`src/rtl/key_bank_loader.sv`:
```
// Key bank loader: captures NUM_KEYS key words that arrive as qualified beats, then locks
// the set. It flags interrupted loads, idle timeouts and overwrite attempts as errors.
module key_bank_loader #(
   parameter int unsigned KEY_W    = 64,
   parameter int unsigned NUM_KEYS = 3,
   parameter int unsigned TIMEOUT  = 255
) (
   input  logic                          clk,
   input  logic                          rst,
   input  logic [KEY_W-1:0]              data_in,
   input  logic                          key_config,
   input  logic                          in_valid,
   input  logic                          clear,
   output logic                          rdy,
   output logic [NUM_KEYS*KEY_W-1:0]     key_out,
   output logic                          keys_valid,
   output logic [$clog2(NUM_KEYS+1)-1:0] key_idx,
   output logic                          done,
   output logic                          error
);

   localparam int unsigned IDX_W = $clog2(NUM_KEYS + 1);
   localparam int unsigned CNT_W = (TIMEOUT > 0) ? $clog2(TIMEOUT + 1) : 1;
   localparam logic [IDX_W-1:0] LAST_IDX = IDX_W'(NUM_KEYS - 1);
   // The cycle that would bring the idle counter up to TIMEOUT is the one that errors out.
   localparam logic [CNT_W-1:0] CNT_LAST = CNT_W'(TIMEOUT - 1);

   typedef enum logic [1:0] {StIdle, StLoad, StLocked, StErr} state_e;

   state_e                      r_state;
   logic [NUM_KEYS*KEY_W-1:0]   r_bank;
   logic [IDX_W-1:0]            r_idx;
   logic [CNT_W-1:0]            r_idle_cnt;
   logic                        r_done;
   logic                        r_error;

   state_e                      w_state_d;
   logic [IDX_W-1:0]            w_idx_d;
   logic [CNT_W-1:0]            w_cnt_d;
   logic                        w_done_d;
   logic                        w_error_d;
   logic                        w_key_we;
   logic                        w_accept;

   assign rdy        = (r_state == StIdle) || (r_state == StLoad);
   assign keys_valid = (r_state == StLocked);
   assign key_out    = r_bank;
   assign key_idx    = r_idx;
   assign done       = r_done;
   assign error      = r_error;
   assign w_accept   = rdy && in_valid && key_config;

   // Next-state and control: clear overrides everything, including a beat in the same cycle.
   always_comb begin
      w_state_d = r_state;
      w_idx_d   = r_idx;
      w_cnt_d   = r_idle_cnt;
      w_done_d  = 1'b0;
      w_error_d = r_error;
      w_key_we  = 1'b0;
      if (clear) begin
         w_state_d = StIdle;
         w_idx_d   = '0;
         w_cnt_d   = '0;
         w_error_d = 1'b0;
      end else begin
         unique case (r_state)
            StIdle: begin
               if (w_accept) begin
                  w_key_we  = 1'b1;
                  w_idx_d   = r_idx + 1'b1;
                  w_cnt_d   = '0;
                  w_state_d = (NUM_KEYS == 1) ? StLocked : StLoad;
                  w_done_d  = (NUM_KEYS == 1);
               end
            end
            StLoad: begin
               if (w_accept) begin
                  w_key_we = 1'b1;
                  w_idx_d  = r_idx + 1'b1;
                  w_cnt_d  = '0;
                  if (r_idx == LAST_IDX) begin
                     w_state_d = StLocked;
                     w_done_d  = 1'b1;
                  end
               end else if (in_valid) begin
                  // Non-key traffic in the middle of a load aborts it.
                  w_state_d = StErr;
                  w_error_d = 1'b1;
               end else begin
                  w_cnt_d = r_idle_cnt + 1'b1;
                  if (r_idle_cnt == CNT_LAST) begin
                     w_state_d = StErr;
                     w_error_d = 1'b1;
                  end
               end
            end
            StLocked: begin
               // Overwrite attempt: flag it, keep the set.
               if (in_valid && key_config) begin
                  w_error_d = 1'b1;
               end
            end
            StErr: begin
               w_error_d = 1'b1;
            end
         endcase
      end
   end

   // State registers and key bank; rst has priority over clear and beats.
   always_ff @(posedge clk) begin
      if (rst) begin
         r_state    <= StIdle;
         r_bank     <= '0;
         r_idx      <= '0;
         r_idle_cnt <= '0;
         r_done     <= 1'b0;
         r_error    <= 1'b0;
      end else begin
         r_state    <= w_state_d;
         r_idx      <= w_idx_d;
         r_idle_cnt <= w_cnt_d;
         r_done     <= w_done_d;
         r_error    <= w_error_d;
         if (clear) begin
            r_bank <= '0;
         end else if (w_key_we) begin
            for (int unsigned k = 0; k < NUM_KEYS; k++) begin
               if (r_idx == IDX_W'(k)) begin
                  r_bank[k*KEY_W +: KEY_W] <= data_in;
               end
            end
         end
      end
   end

endmodule

```
`config.mk`:
```
export PLATFORM = asap7
export DESIGN_NAME = key_bank_loader
export DESIGN_NICKNAME = d
export VERILOG_FILES = /design/src/rtl/key_bank_loader.sv
export SDC_FILE = /design/constraint.sdc
export NUM_CORES = 1
export LEC_CHECK = 0
export BUFFER_PORTS_ARGS = -buffer_cell BUFx2_ASAP7_75t_R
export CORE_UTILIZATION = 30
export CORNER = TC
export DETAILED_ROUTE_END_ITERATION = 8
export GPL_ROUTABILITY_DRIVEN = 1
export PLACE_DENSITY_LB_ADDON = 0.25
export SKIP_LAST_GASP = 1
export SLEW_MARGIN = 20
export SYNTH_ARGS = -nofsm -noshare
export SYNTH_HDL_FRONTEND = slang
export SYNTH_SLANG_ARGS = --single-unit
```
`constraint.sdc`:
```
# times in ps, capacitances in fF
create_clock -name clk -period 280 [get_ports clk]
set_input_delay 28 -clock clk [delete_from_list [all_inputs] [get_ports clk]]
set_output_delay 28 -clock clk [all_outputs]
set_load 2 [all_outputs]
```
# Yosys cells after proc, flatten, opt, wreduce, memory -nomap -nowiden

Cells that the tools add are included.

Logic and storage cells: 62
Register bits: 206
Bits of input ports: 69
Output and inout bits: 198

Mux-type cells: 19
Reductions and logical operators: 18
Bitwise logic cells: 2
Eq/ne operators: 13
$add $sub $neg: 2

Operators with widths:

| operator                                            | count |
|---|---|
| 2-to-1 mux 8 bit                                    | 3 |
| one-hot mux 8 bit (2 select lines)                  | 1 |
| 2-to-1 mux 2 bit                                    | 5 |
| adder 8 x 1 -> 8 bit, second input constant         | 1 |
| equality test 8 bit, second input constant          | 1 |
| 2-to-1 mux 1 bit                                    | 8 |
| AND reduction 2 bit                                 | 4 |
| AND reduction 4 bit                                 | 2 |
| equality test 2 bit, second input constant          | 3 |
| != test 3 x 2 -> 1 bit, second input constant       | 2 |
| equality test 2 x 1 -> 1 bit, second input constant | 2 |
| zero test 2 bit                                     | 2 |
| != test 2 bit, second input constant                | 2 |
| != test 4 x 3 -> 1 bit, second input constant       | 1 |
| one-hot mux 2 bit (2 select lines)                  | 1 |
| OR reduction 2 bit                                  | 2 |
| OR reduction 4 bit                                  | 1 |
| logical AND 1 bit                                   | 3 |
| != test 3 bit, second input constant                | 1 |
| one-hot mux 1 bit (3 select lines)                  | 1 |
| AND reduction 3 bit                                 | 1 |
| nonzero test 3 bit                                  | 1 |
| adder 2 x 1 -> 2 bit, second input constant         | 1 |
| != test 2 x 1 -> 1 bit, second input constant       | 1 |
| 3 further kinds                                     | 4 |

# Logic depth before layout (Yosys ltp)

Gate-level depths: netlist of run 1.

Depth in word-level cells: 8
Depth in mapped cells: 6
Mapped depth without buffers: 4

# Worst setup path after synthesis of run 1

Ideal clock, no wire load.

Kind: reg2reg
Start point: register r_state[1]
End point: register r_bank[71] (netlist: key_out[71])
Required time: 259.9 ps
Period minus slack after synthesis: 261.3 ps
Library setup time: 20.1 ps
Arrival time: 241.2 ps
Stages on the path, launching flop included: 7
Path buffers: 2
Path slack: 18.7 ps
Cell sequence: DFFHQNx1 NAND3x2 OR4x2 BUFx6f BUFx6f NAND2x1 OA211x2

Word-level cells in the longest chain between the ends: 8
Elaborated cells on any way between the ends: 10
Those cells by class: eq/ne: 1; mux: 3; reduce/logical: 6

RTL lines:

| what                                                                   | RTL line | RTL |
|---|---|---|
| start, declared                                                        | 30       | `state_e r_state;` |
| start signal, assigned                                                 | 114      | `r_state <= StIdle;` |
| start signal, assigned                                                 | 121      | `r_state <= w_state_d;` |
| equality test 2 x 1 -> 1 bit / zero test 2 bit (equally long branches) | 45, 67   |  |
| logical OR 1 bit                                                       | 45       | `assign rdy = (r_state == StIdle) \|\| (r_state == StLoad);` |
| logical AND 1 bit (2 in a row)                                         | 51       | `assign w_accept = rdy && in_valid && key_config;` |
| 2-to-1 mux 1 bit                                                       | 69, 78   |  |
| 2-to-1 mux 1 bit (*)                                                   | n/a      |  |
| 2-to-1 mux 1 bit (*)                                                   | 61       | `if (clear) begin` |
| AND reduction 2 bit (no source line) (*)                               | n/a      |  |
| end signal, assigned by index                                          | 131      | `r_bank[k*KEY_W +: KEY_W] <= data_in;` |
| end, declared                                                          | 31       | `logic [NUM_KEYS*KEY_W-1:0] r_bank;` |

Mark *: on every way between the ends. The rest lies on a longest branch, timed or not.
A chain may end at the register's enable or synchronous reset.

# Worst setup path in the final report of run 1

Start point: register r_state[1]
End point: register r_bank[8] (netlist: key_out[8])

The elaborated chain is that of the path after synthesis.

==> results of run 1 <==
==> cell type report <==
type                       instances  area share, %
clock buffer                      44           3.65
multi-input combinational        439           27.5
inverter                         207           5.49
tap                              148           2.60
timing repair buffer             520           24.6
sequential                       206           36.2
==> placed cells by master, fill, tap and decap left out, types with 2 or more instances in the layout <==
| cell | instances |
|---|---|
| BUFx2 | 489 |
| DFFHQNx1 | 206 |
| INVx1 | 204 |
| OA211x2 | 195 |
| NAND2x1 | 192 |
| BUFx8 | 24 |
| BUFx3 | 24 |
| BUFx6f | 11 |
| AND3x1 | 8 |
| BUFx4f | 8 |
| OR3x1 | 6 |
| AO21x1 | 5 |
| AND2x2 | 4 |
| OR4x2 | 4 |
| NOR2x1 | 4 |
| INVx2 | 3 |
| AOI21x1 | 3 |
| BUFx4 | 3 |
| BUFx24 | 3 |
| NAND2x2 | 2 |
| XNOR2x2 | 2 |
| AO31x2 | 2 |
| OR2x2 | 2 |
| OR4x1 | 2 |
| AND5x1 | 2 |
| BUFx16f | 2 |
==> registers in the layout (all words and copies together) (netlist names) <==
name        cells
done            1
error           1
key_idx         2
key_out       192
r_idle_cnt      8
r_state         2
==> metrics by stage <==
stage | total power [uW] | cell area (sq um) | std cells
3_3_place_gp | 1020 | 143 | 1298
6_report | 1740 | 166 | 1564
4_1_cts | 1750 | 164 | 1555
2_1_floorplan | 975 | 121 | 915
5_1_grt | 1790 | 166 | 1564
3_5_place_dp | 1020 | 143 | 1298
==> cells by family after synthesis <==
| family | after synthesis | share of synthesized area (%) |
|---|---|---|
| buffers and inverters | 270 | 13.0 |
| AND/OR/NAND/NOR | 228 | 16.8 |
| flip-flops | 206 | 49.6 |
| AO/OA/AOI/OAI | 209 | 20.4 |
| XOR/XNOR | 2 | 0.265 |
==> where the power goes <==
part	switching, uW	total, uW	internal (uW)	leakage [uW]
Clock	309	696	387	0.00773
Sequential	5.68	892	886	0.0451
Combinational	66.6	149	82.6	0.120
Total	381	1740	1360	0.173
==> layer usage <==
metal  track usage [%]  up-vias  part of all wire, %  wire length (microns)
M6                   0        0                    0                      0
M1                   -     3901                    -                      -
M2                16.9     5053                   41                   1270
M4                3.23      174                   11                    326
M3                13.4      539                   43                   1330
M7                   0        -                    0                      0
M5                2.11        0                  4.4                    133
==> worst max-delay path by stage <==
| stage | end | slack (ps) | cells after the start |
|---|---|---|---|
| 4_1_cts | key_out[134] | -0.2 | 6 |
| 5_1_grt | key_out[8] | -6 | 8 |
| 2_1_floorplan | key_out[71] | 19 | 6 |
| 3_5_place_dp | key_out[134] | 6 | 5 |
| 6_report | key_out[8] | 1 | 8 |
| 3_3_place_gp | key_out[152] | 11 | 5 |
==> critical path, stage by stage, from the launching register on <==
cell      delay (ps)
DFFHQNx1          56
BUFx3             24
NAND3x2           12
OR4x2             54
BUFx3             29
BUFx16f           28
NAND2x1           13
OA211x2           27
BUFx2             18
==> timing repair <==
action | 4_1_cts | 5_1_grt
hold buffers | 212 | 1
resized for setup | 0 | 4
cloned | 0 | 2
pin swaps | 0 | 5
setup endpoints to repair | 1 | 86
endpoints found under the hold margin | 200 | 3
setup buffers | 1 | 6
==> results.yml, run 1 <==
timing:
  rsz0062_at_grt: "yes"
  whs_ps: 13.4
  fin_ws_ps: 1.10
  setup_tns_ps: 0
  hold_viol_final: 0
  finalClockSkew_ps: 5.74
  fmax_ghz: 3.59
  fin_crit_sh_pct: 99.6
  worst_pin_slew_ps: 151
  slew_violations: 0
  slew_headroom_pct: 52.8
  setup_viol: 0
  min_period_ps: 279
setup_path:
  r2r_end: "key_out[8]"
  r2r_cells: 8
  endpoint_kind: "flop"
  crit_start: "r_state[1]"
  crit_fanout: 31
  r2r_slack_ps: 1
  start_kind: "flop"
  required_ps: 366
  crit_arrival_ps: 365
  r2r_start: "r_state[1]"
  critical_path_class: "reg2reg"
synthesis:
  synthTopCellsByCount: "DFFHQNx1 (206), INVx1 (205), OA211x2 (195)"
  synth_area_leader_cell: "DFFHQNx1"
  ys_ff_latch: 206
  syn_area_per_cell_sq_um: 0.132
  ys.warnings.count: 1
  synth_top_area_share_pct: 49.6
  ys.flop_type: "DFFHQNx1"
  ys_seq_area_share_pct: 49.6
  synthArstFlopShare_pct: 0
  synth_cell_type_count: 26
  synth_most_common_cell: "DFFHQNx1"
  syn-cell-area_sq_um: 121
  synth_area_leaders: "DFFHQNx1 (50%), OA211x2 (19%), NAND2x1 (14%)"
  synthCells: 915
  syn_nets: 984
drt:
  final_antenna_net_count: 0
  drt_iter0_drc: 156
  routed-via-count: 9667
  drc_errors: 0
  wl_per_cell_microns: 1.95
  via_per_inst: 6.18
  first_pass_iters: 4
  routed_wl_mm: 3.05
global_routing:
  track_usage_pct: 7.25
  grt_max_degree: 101
  grt_pass1_vias: 9250
  grt.overflow.total: 0
  grt_pass1_wl_mm: 4.68
floorplanning:
  ios: 267
  dieWidth_microns: 22.1
  coreArea_sq_um: 400
  die-area_sq_um: 488
  rows: 74
  initial_core_util_pct: 30.3
  die_h_microns: 22.1
placed_design:
  portBuffers: 266
  dpl.hpwl_mm: 2.04
  gp_congestion: 0.558
  dp_slack_ps: 6.05
job:
  cap_viol_max_count: 0
cts:
  cts_tree: "done"
  cts.clk_slew.worst_paths_ps: 15
  cts-htree-levels: 1
  clock_latency_ps: 98
  root_buffer: "BUFx4"
  clockBufferDepth: 3
  clkSinkCount: 206
  numCtsBuffers: 26
min_path:
  min_to: "r_state[1]"
  hp-start: "in_valid"
  hp-class: "in2reg"
  hold_path_depth: 5
pwr:
  vdd_drop_max_v: 0.00312
  power_density_nw_per_um2: 10500
  power_leakage_uw: 0.173
cells_and_area:
  area_growth_pct: 36.8
  utilization_pct: 41.4
  n_fill_cell: 2005
  antenna_cells: 0
  ff_latch_area_sq_um: 60.1
  finish.net_count: 1469
  multi_input_area_sq_um: 45.5
  drive_above_1_share_pct: 55.2
run_status:
  run_status: "finished clean"
Power figures use the tool's default switching activity.
==> run 2, diff against run 1 <==
--- a/config.mk
+++ b/config.mk
@@ -10,6 +10,7 @@
 export CORNER = TC
 export DETAILED_ROUTE_END_ITERATION = 8
 export GPL_ROUTABILITY_DRIVEN = 1
+export HOLD_SLACK_MARGIN = 15.0
 export PLACE_DENSITY_LB_ADDON = 0.25
 export SKIP_LAST_GASP = 1
 export SLEW_MARGIN = 20
==> results.yml, run 2 (synthesis gave the netlist of run 1 again) <==
drt:
  routed-via-count: 9976
  first_pass_iters: 3
  route.m4.wl_microns: 326
  routed_wl_mm: 3.17
  final_antenna_net_count: 0
  m2_length_mm: 1.31
  via_per_inst: 6.10
  drt_iter0_drc: 164
  dr_wl_m3_mm: 1.39
  drc_errors: 0
  wl_per_cell_microns: 1.94
cts:
  root_buffer: "BUFx4"
  clkSinkCount: 206
  cts_tree: "done"
  cts.clk_slew.worst_paths_ps: 15
  cts-htree-levels: 1
  numCtsBuffers: 26
  clockBufferDepth: 3
  clock_latency_ps: 98
pwr:
  power_leakage_uw: 0.179
  power_density_nw_per_um2: 10300
  vdd_drop_max_v: 0.00328
floorplanning:
  ios: 267
  rows: 74
  coreArea_sq_um: 400
  initial_core_util_pct: 30.3
  die-area_sq_um: 488
  dieWidth_microns: 22.1
  die_h_microns: 22.1
placed_design:
  portBuffers: 266
  gp_congestion: 0.558
  placed_area_sq_um: 143
  dpl.hpwl_mm: 2.04
setup_path:
  crit_fanout: 5
  start_kind: "flop"
  required_ps: 363
  endpoint_kind: "flop"
  critical_path_class: "reg2reg"
  crit_arrival_ps: 356
cells_and_area:
  final_area_sq_um: 171
  n_fill_cell: 1973
  area_growth_pct: 41.3
  largest_register_ffs: 192
  drive_above_1_share_pct: 57.5
  layout_commonest_cell: "BUFx2"
  utilization_pct: 42.8
  final_cell_mix: "BUFx2 (559), DFFHQNx1 (206), INVx1 (204), OA211x2 (195), NAND2x1 (189)"
  finish.net_count: 1540
  antenna_cells: 0
timing:
  setup_viol: 0
  slew_violations: 0
  slew_headroom_pct: 47.9
  hold_viol_final: 0
  fmax_ghz: 3.67
  whs_ps: 23.8
  rsz0062_at_grt: "yes"
  min_period_ps: 273
  finalClockSkew_ps: 6.19
  fin_crit_sh_pct: 97.3
  worst_pin_slew_ps: 167
global_routing:
  grt.overflow.total: 0
  grt_pass1_wl_mm: 4.79
  track_usage_pct: 7.39
  grt_max_degree: 101
  grt_pass1_vias: 9559
min_path:
  hp-class: "in2reg"
job:
  cap_viol_max_count: 0
run_status:
  run_status: "finished clean"
## run 2: changes by cell type in the layout (fill, tap and decap cells not counted), sizes merged
cell  previous run  this run
BUF            564       635
## run 2: timing repair
action	in CTS	in global routing
gates cloned	0	4
hold buffers	270	12
endpoints found under the setup margin	1	70
pin swaps	0	5
resized for setup	0	6
hold endpoints to repair	206	16
setup buffers	1	7
## run 2: power breakdown
part / internal, uW / switching, uW
Combinational: 95.7 / 71.3
Clock: 387 / 309
Sequential: 886 / 5.83
Total: 1370 / 387
## run 2: final timing paths
kind	start	end	slack (ps)	cells after the start
min	rst	r_idle_cnt[6]	24	5
max	r_state[1]	key_out[59]	7	8
min reg2reg	error	error	70	2
max reg2reg	r_state[1]	key_out[59]	7	8
## run 2: metrics by stage
step	std cells	worst slack (ps)	setup TNS (ps)	total power, uW
final	1635	7.45	0	1760
after detailed placement	1298	6.05	0	1020
after CTS	1613	1.38	0	1760
after floorplan	915	18.7	0	975
after global routing	1635	-3.44	-5.86	1810
after global placement	1298	11.4	0	1020
## run 2: worst max-delay path, cell delays in order, from the launching register on
cell and delay [ps]:
DFFHQNx1 56, BUFx3 24, NAND3x2 11, OR4x2 56, BUFx3 27, BUFx2 25
BUFx3 22, NAND2x1 9, OA211x2 27
## run 2: routing by layer
metal  share of wire, %  track usage (%)  vias to the layer above
M6                    0                0                        0
M7                    0                0                        -
M1                    -                -                     4043
M3                   44             13.8                      535
M4                   10             3.19                      173
M2                   41             17.1                     5225
M5                  4.6             2.25                        0
## run 2: cell type report
| cell class | instances | area, sq um | area share (%) |
|---|---|---|---|
| Sequential cell | 206 | 60.1 | 35.1 |
| Timing Repair Buffer | 591 | 46.0 | 26.9 |
| Multi-Input combinational cell | 439 | 45.7 | 26.7 |
| Inverter | 207 | 9.10 | 5.31 |
| Clock buffer | 44 | 6.05 | 3.53 |
| Tap cell | 148 | 4.32 | 2.52 |
==> run 3, diff against run 2 <==
--- a/config.mk
+++ b/config.mk
@@ -12,6 +12,8 @@
 export GPL_ROUTABILITY_DRIVEN = 1
 export HOLD_SLACK_MARGIN = 15.0
 export PLACE_DENSITY_LB_ADDON = 0.25
+export RECOVER_POWER = 50
+export SKIP_CTS_REPAIR_TIMING = 1
 export SKIP_LAST_GASP = 1
 export SLEW_MARGIN = 20
 export SYNTH_ARGS = -nofsm -noshare
==> results.yml, run 3 (synthesis gave the netlist of run 1 again) <==
floorplanning:
  dieWidth_microns: 22.1
  coreArea_sq_um: 400
  rows: 74
  die_h_microns: 22.1
  ios: 267
  initial_core_util_pct: 30.3
  die-area_sq_um: 488
global_routing:
  grt_pass1_wl_mm: 4.38
  grt.overflow.total: 0
  track_usage_pct: 6.86
  grt_max_degree: 101
  grt_pass1_vias: 8192
cts:
  clock_latency_ps: 97
  cts_tree: "done"
  root_buffer: "BUFx4"
  cts.clk_slew.worst_paths_ps: 15
  numCtsBuffers: 26
  clkSinkCount: 206
  clockBufferDepth: 3
  cts-htree-levels: 1
run_status:
  run_status: "finished with violations"
  violations: "negative hold slack"
cells_and_area:
  antenna_cells: 0
  finish.net_count: 1525
  final_cell_mix: "BUFx2 (548), DFFHQNx1 (206), INVx1 (204), OA211x2 (195), NAND2x1 (186)"
  final_area_sq_um: 170
  layout_commonest_cell: "BUFx2"
  area_growth_pct: 40.3
  drive_above_1_share_pct: 57.3
  largest_register_ffs: 192
drt:
  via_per_inst: 6.10
  routed-via-count: 9880
  drc_errors: 0
  drt_iter0_drc: 170
  first_pass_iters: 4
  final_antenna_net_count: 0
  wl_per_cell_microns: 1.90
  routed_wl_mm: 3.08
timing:
  fin_crit_sh_pct: 98.8
  slew_headroom_pct: 46.6
  whs_ps: -32.6
  fmax_ghz: 3.62
  rsz0062_at_grt: "yes"
  hold_viol_final: 13
  worst_pin_slew_ps: 171
  setup_viol: 0
  slew_violations: 0
  min_period_ps: 277
  finalClockSkew_ps: 5.74
setup_path:
  crit_start: "key_idx[1]"
  required_ps: 363
  critical_path_class: "reg2reg"
  crit_fanout: 20
  r2r_cells: 6
  endpoint_kind: "flop"
  path_cells: "INVx2, BUFx3, OR4x2, BUFx6f, NAND2x1, OA211x2"
  r2r_end: "key_out[111]"
  crit_arrival_ps: 360
  r2r_start: "key_idx[1]"
  cp_slowest_cell: "DFFHQNx1"
  r2r_slack_ps: 3
  endpoint: "key_out[111]"
  max_stage_delay_ps: 65
  start_kind: "flop"
pwr:
  power_density_nw_per_um2: 10300
  p_total_uw: 1750
  power_leakage_uw: 0.177
  vdd_drop_max_v: 0.00329
job:
  cap_viol_max_count: 0
placed_design:
  placed_area_sq_um: 143
  portBuffers: 266
  dpl.hpwl_mm: 2.04
  gp_congestion: 0.558
min_path:
  hp-class: "in2reg"
  hold_path_depth: 2
## run 3: layout make-up
type	count	area, sq um
timing repair buffer	576	44.5
clock buffer	44	6.05
fill	1985	230
tap	148	4.32
sequential	206	60.1
multi-input combinational	439	45.9
inverter	207	9.11
## run 3: worst max-delay path: cells and delay by family, from the launching register on
kind | cells | cell delay [ps]
buffers and inverters | 3 | 72
and+or+nand+nor | 2 | 79
AOI/OAI and AO/OA | 1 | 28
DFF | 1 | 65
## run 3: power breakdown
part           switching (uW)  internal, uW
Sequential               5.88           886
Combinational            69.0          89.4
Clock                     309           387
Total                     384          1360
## run 3: metal layers
metal	global-route usage, %	routed length [microns]
M6	0	0
M2	16.4	1270
M3	12.0	1350
M4	3.39	319
M5	2.21	138
M7	0	0
## run 3: worst min-delay path by stage
| stage | to | startpoint |
|---|---|---|
| after floorplan | error | clear |
| after global placement | error | error |
| after detailed placement | error | error |
| after CTS | key_out[55] | data_in[55] |
| after global routing | key_out[73] | data_in[9] |
| final | key_out[90] | data_in[26] |
## run 3: per-stage QoR
step                      setup TNS (ps)  utilization, %  setup slack, ps  hold slack (ps)  std cells
final                                  0            42.4             3.43            -32.6       1620
after global routing               -34.4            42.4            -3.77            -41.5       1620
after CTS                          -11.4            37.2            -11.4            -43.3       1342
after detailed placement               0            35.6             6.05             53.8       1298
after global placement                 0            35.6             11.4             53.9       1298
after floorplan                        0               -             18.7             44.8        915
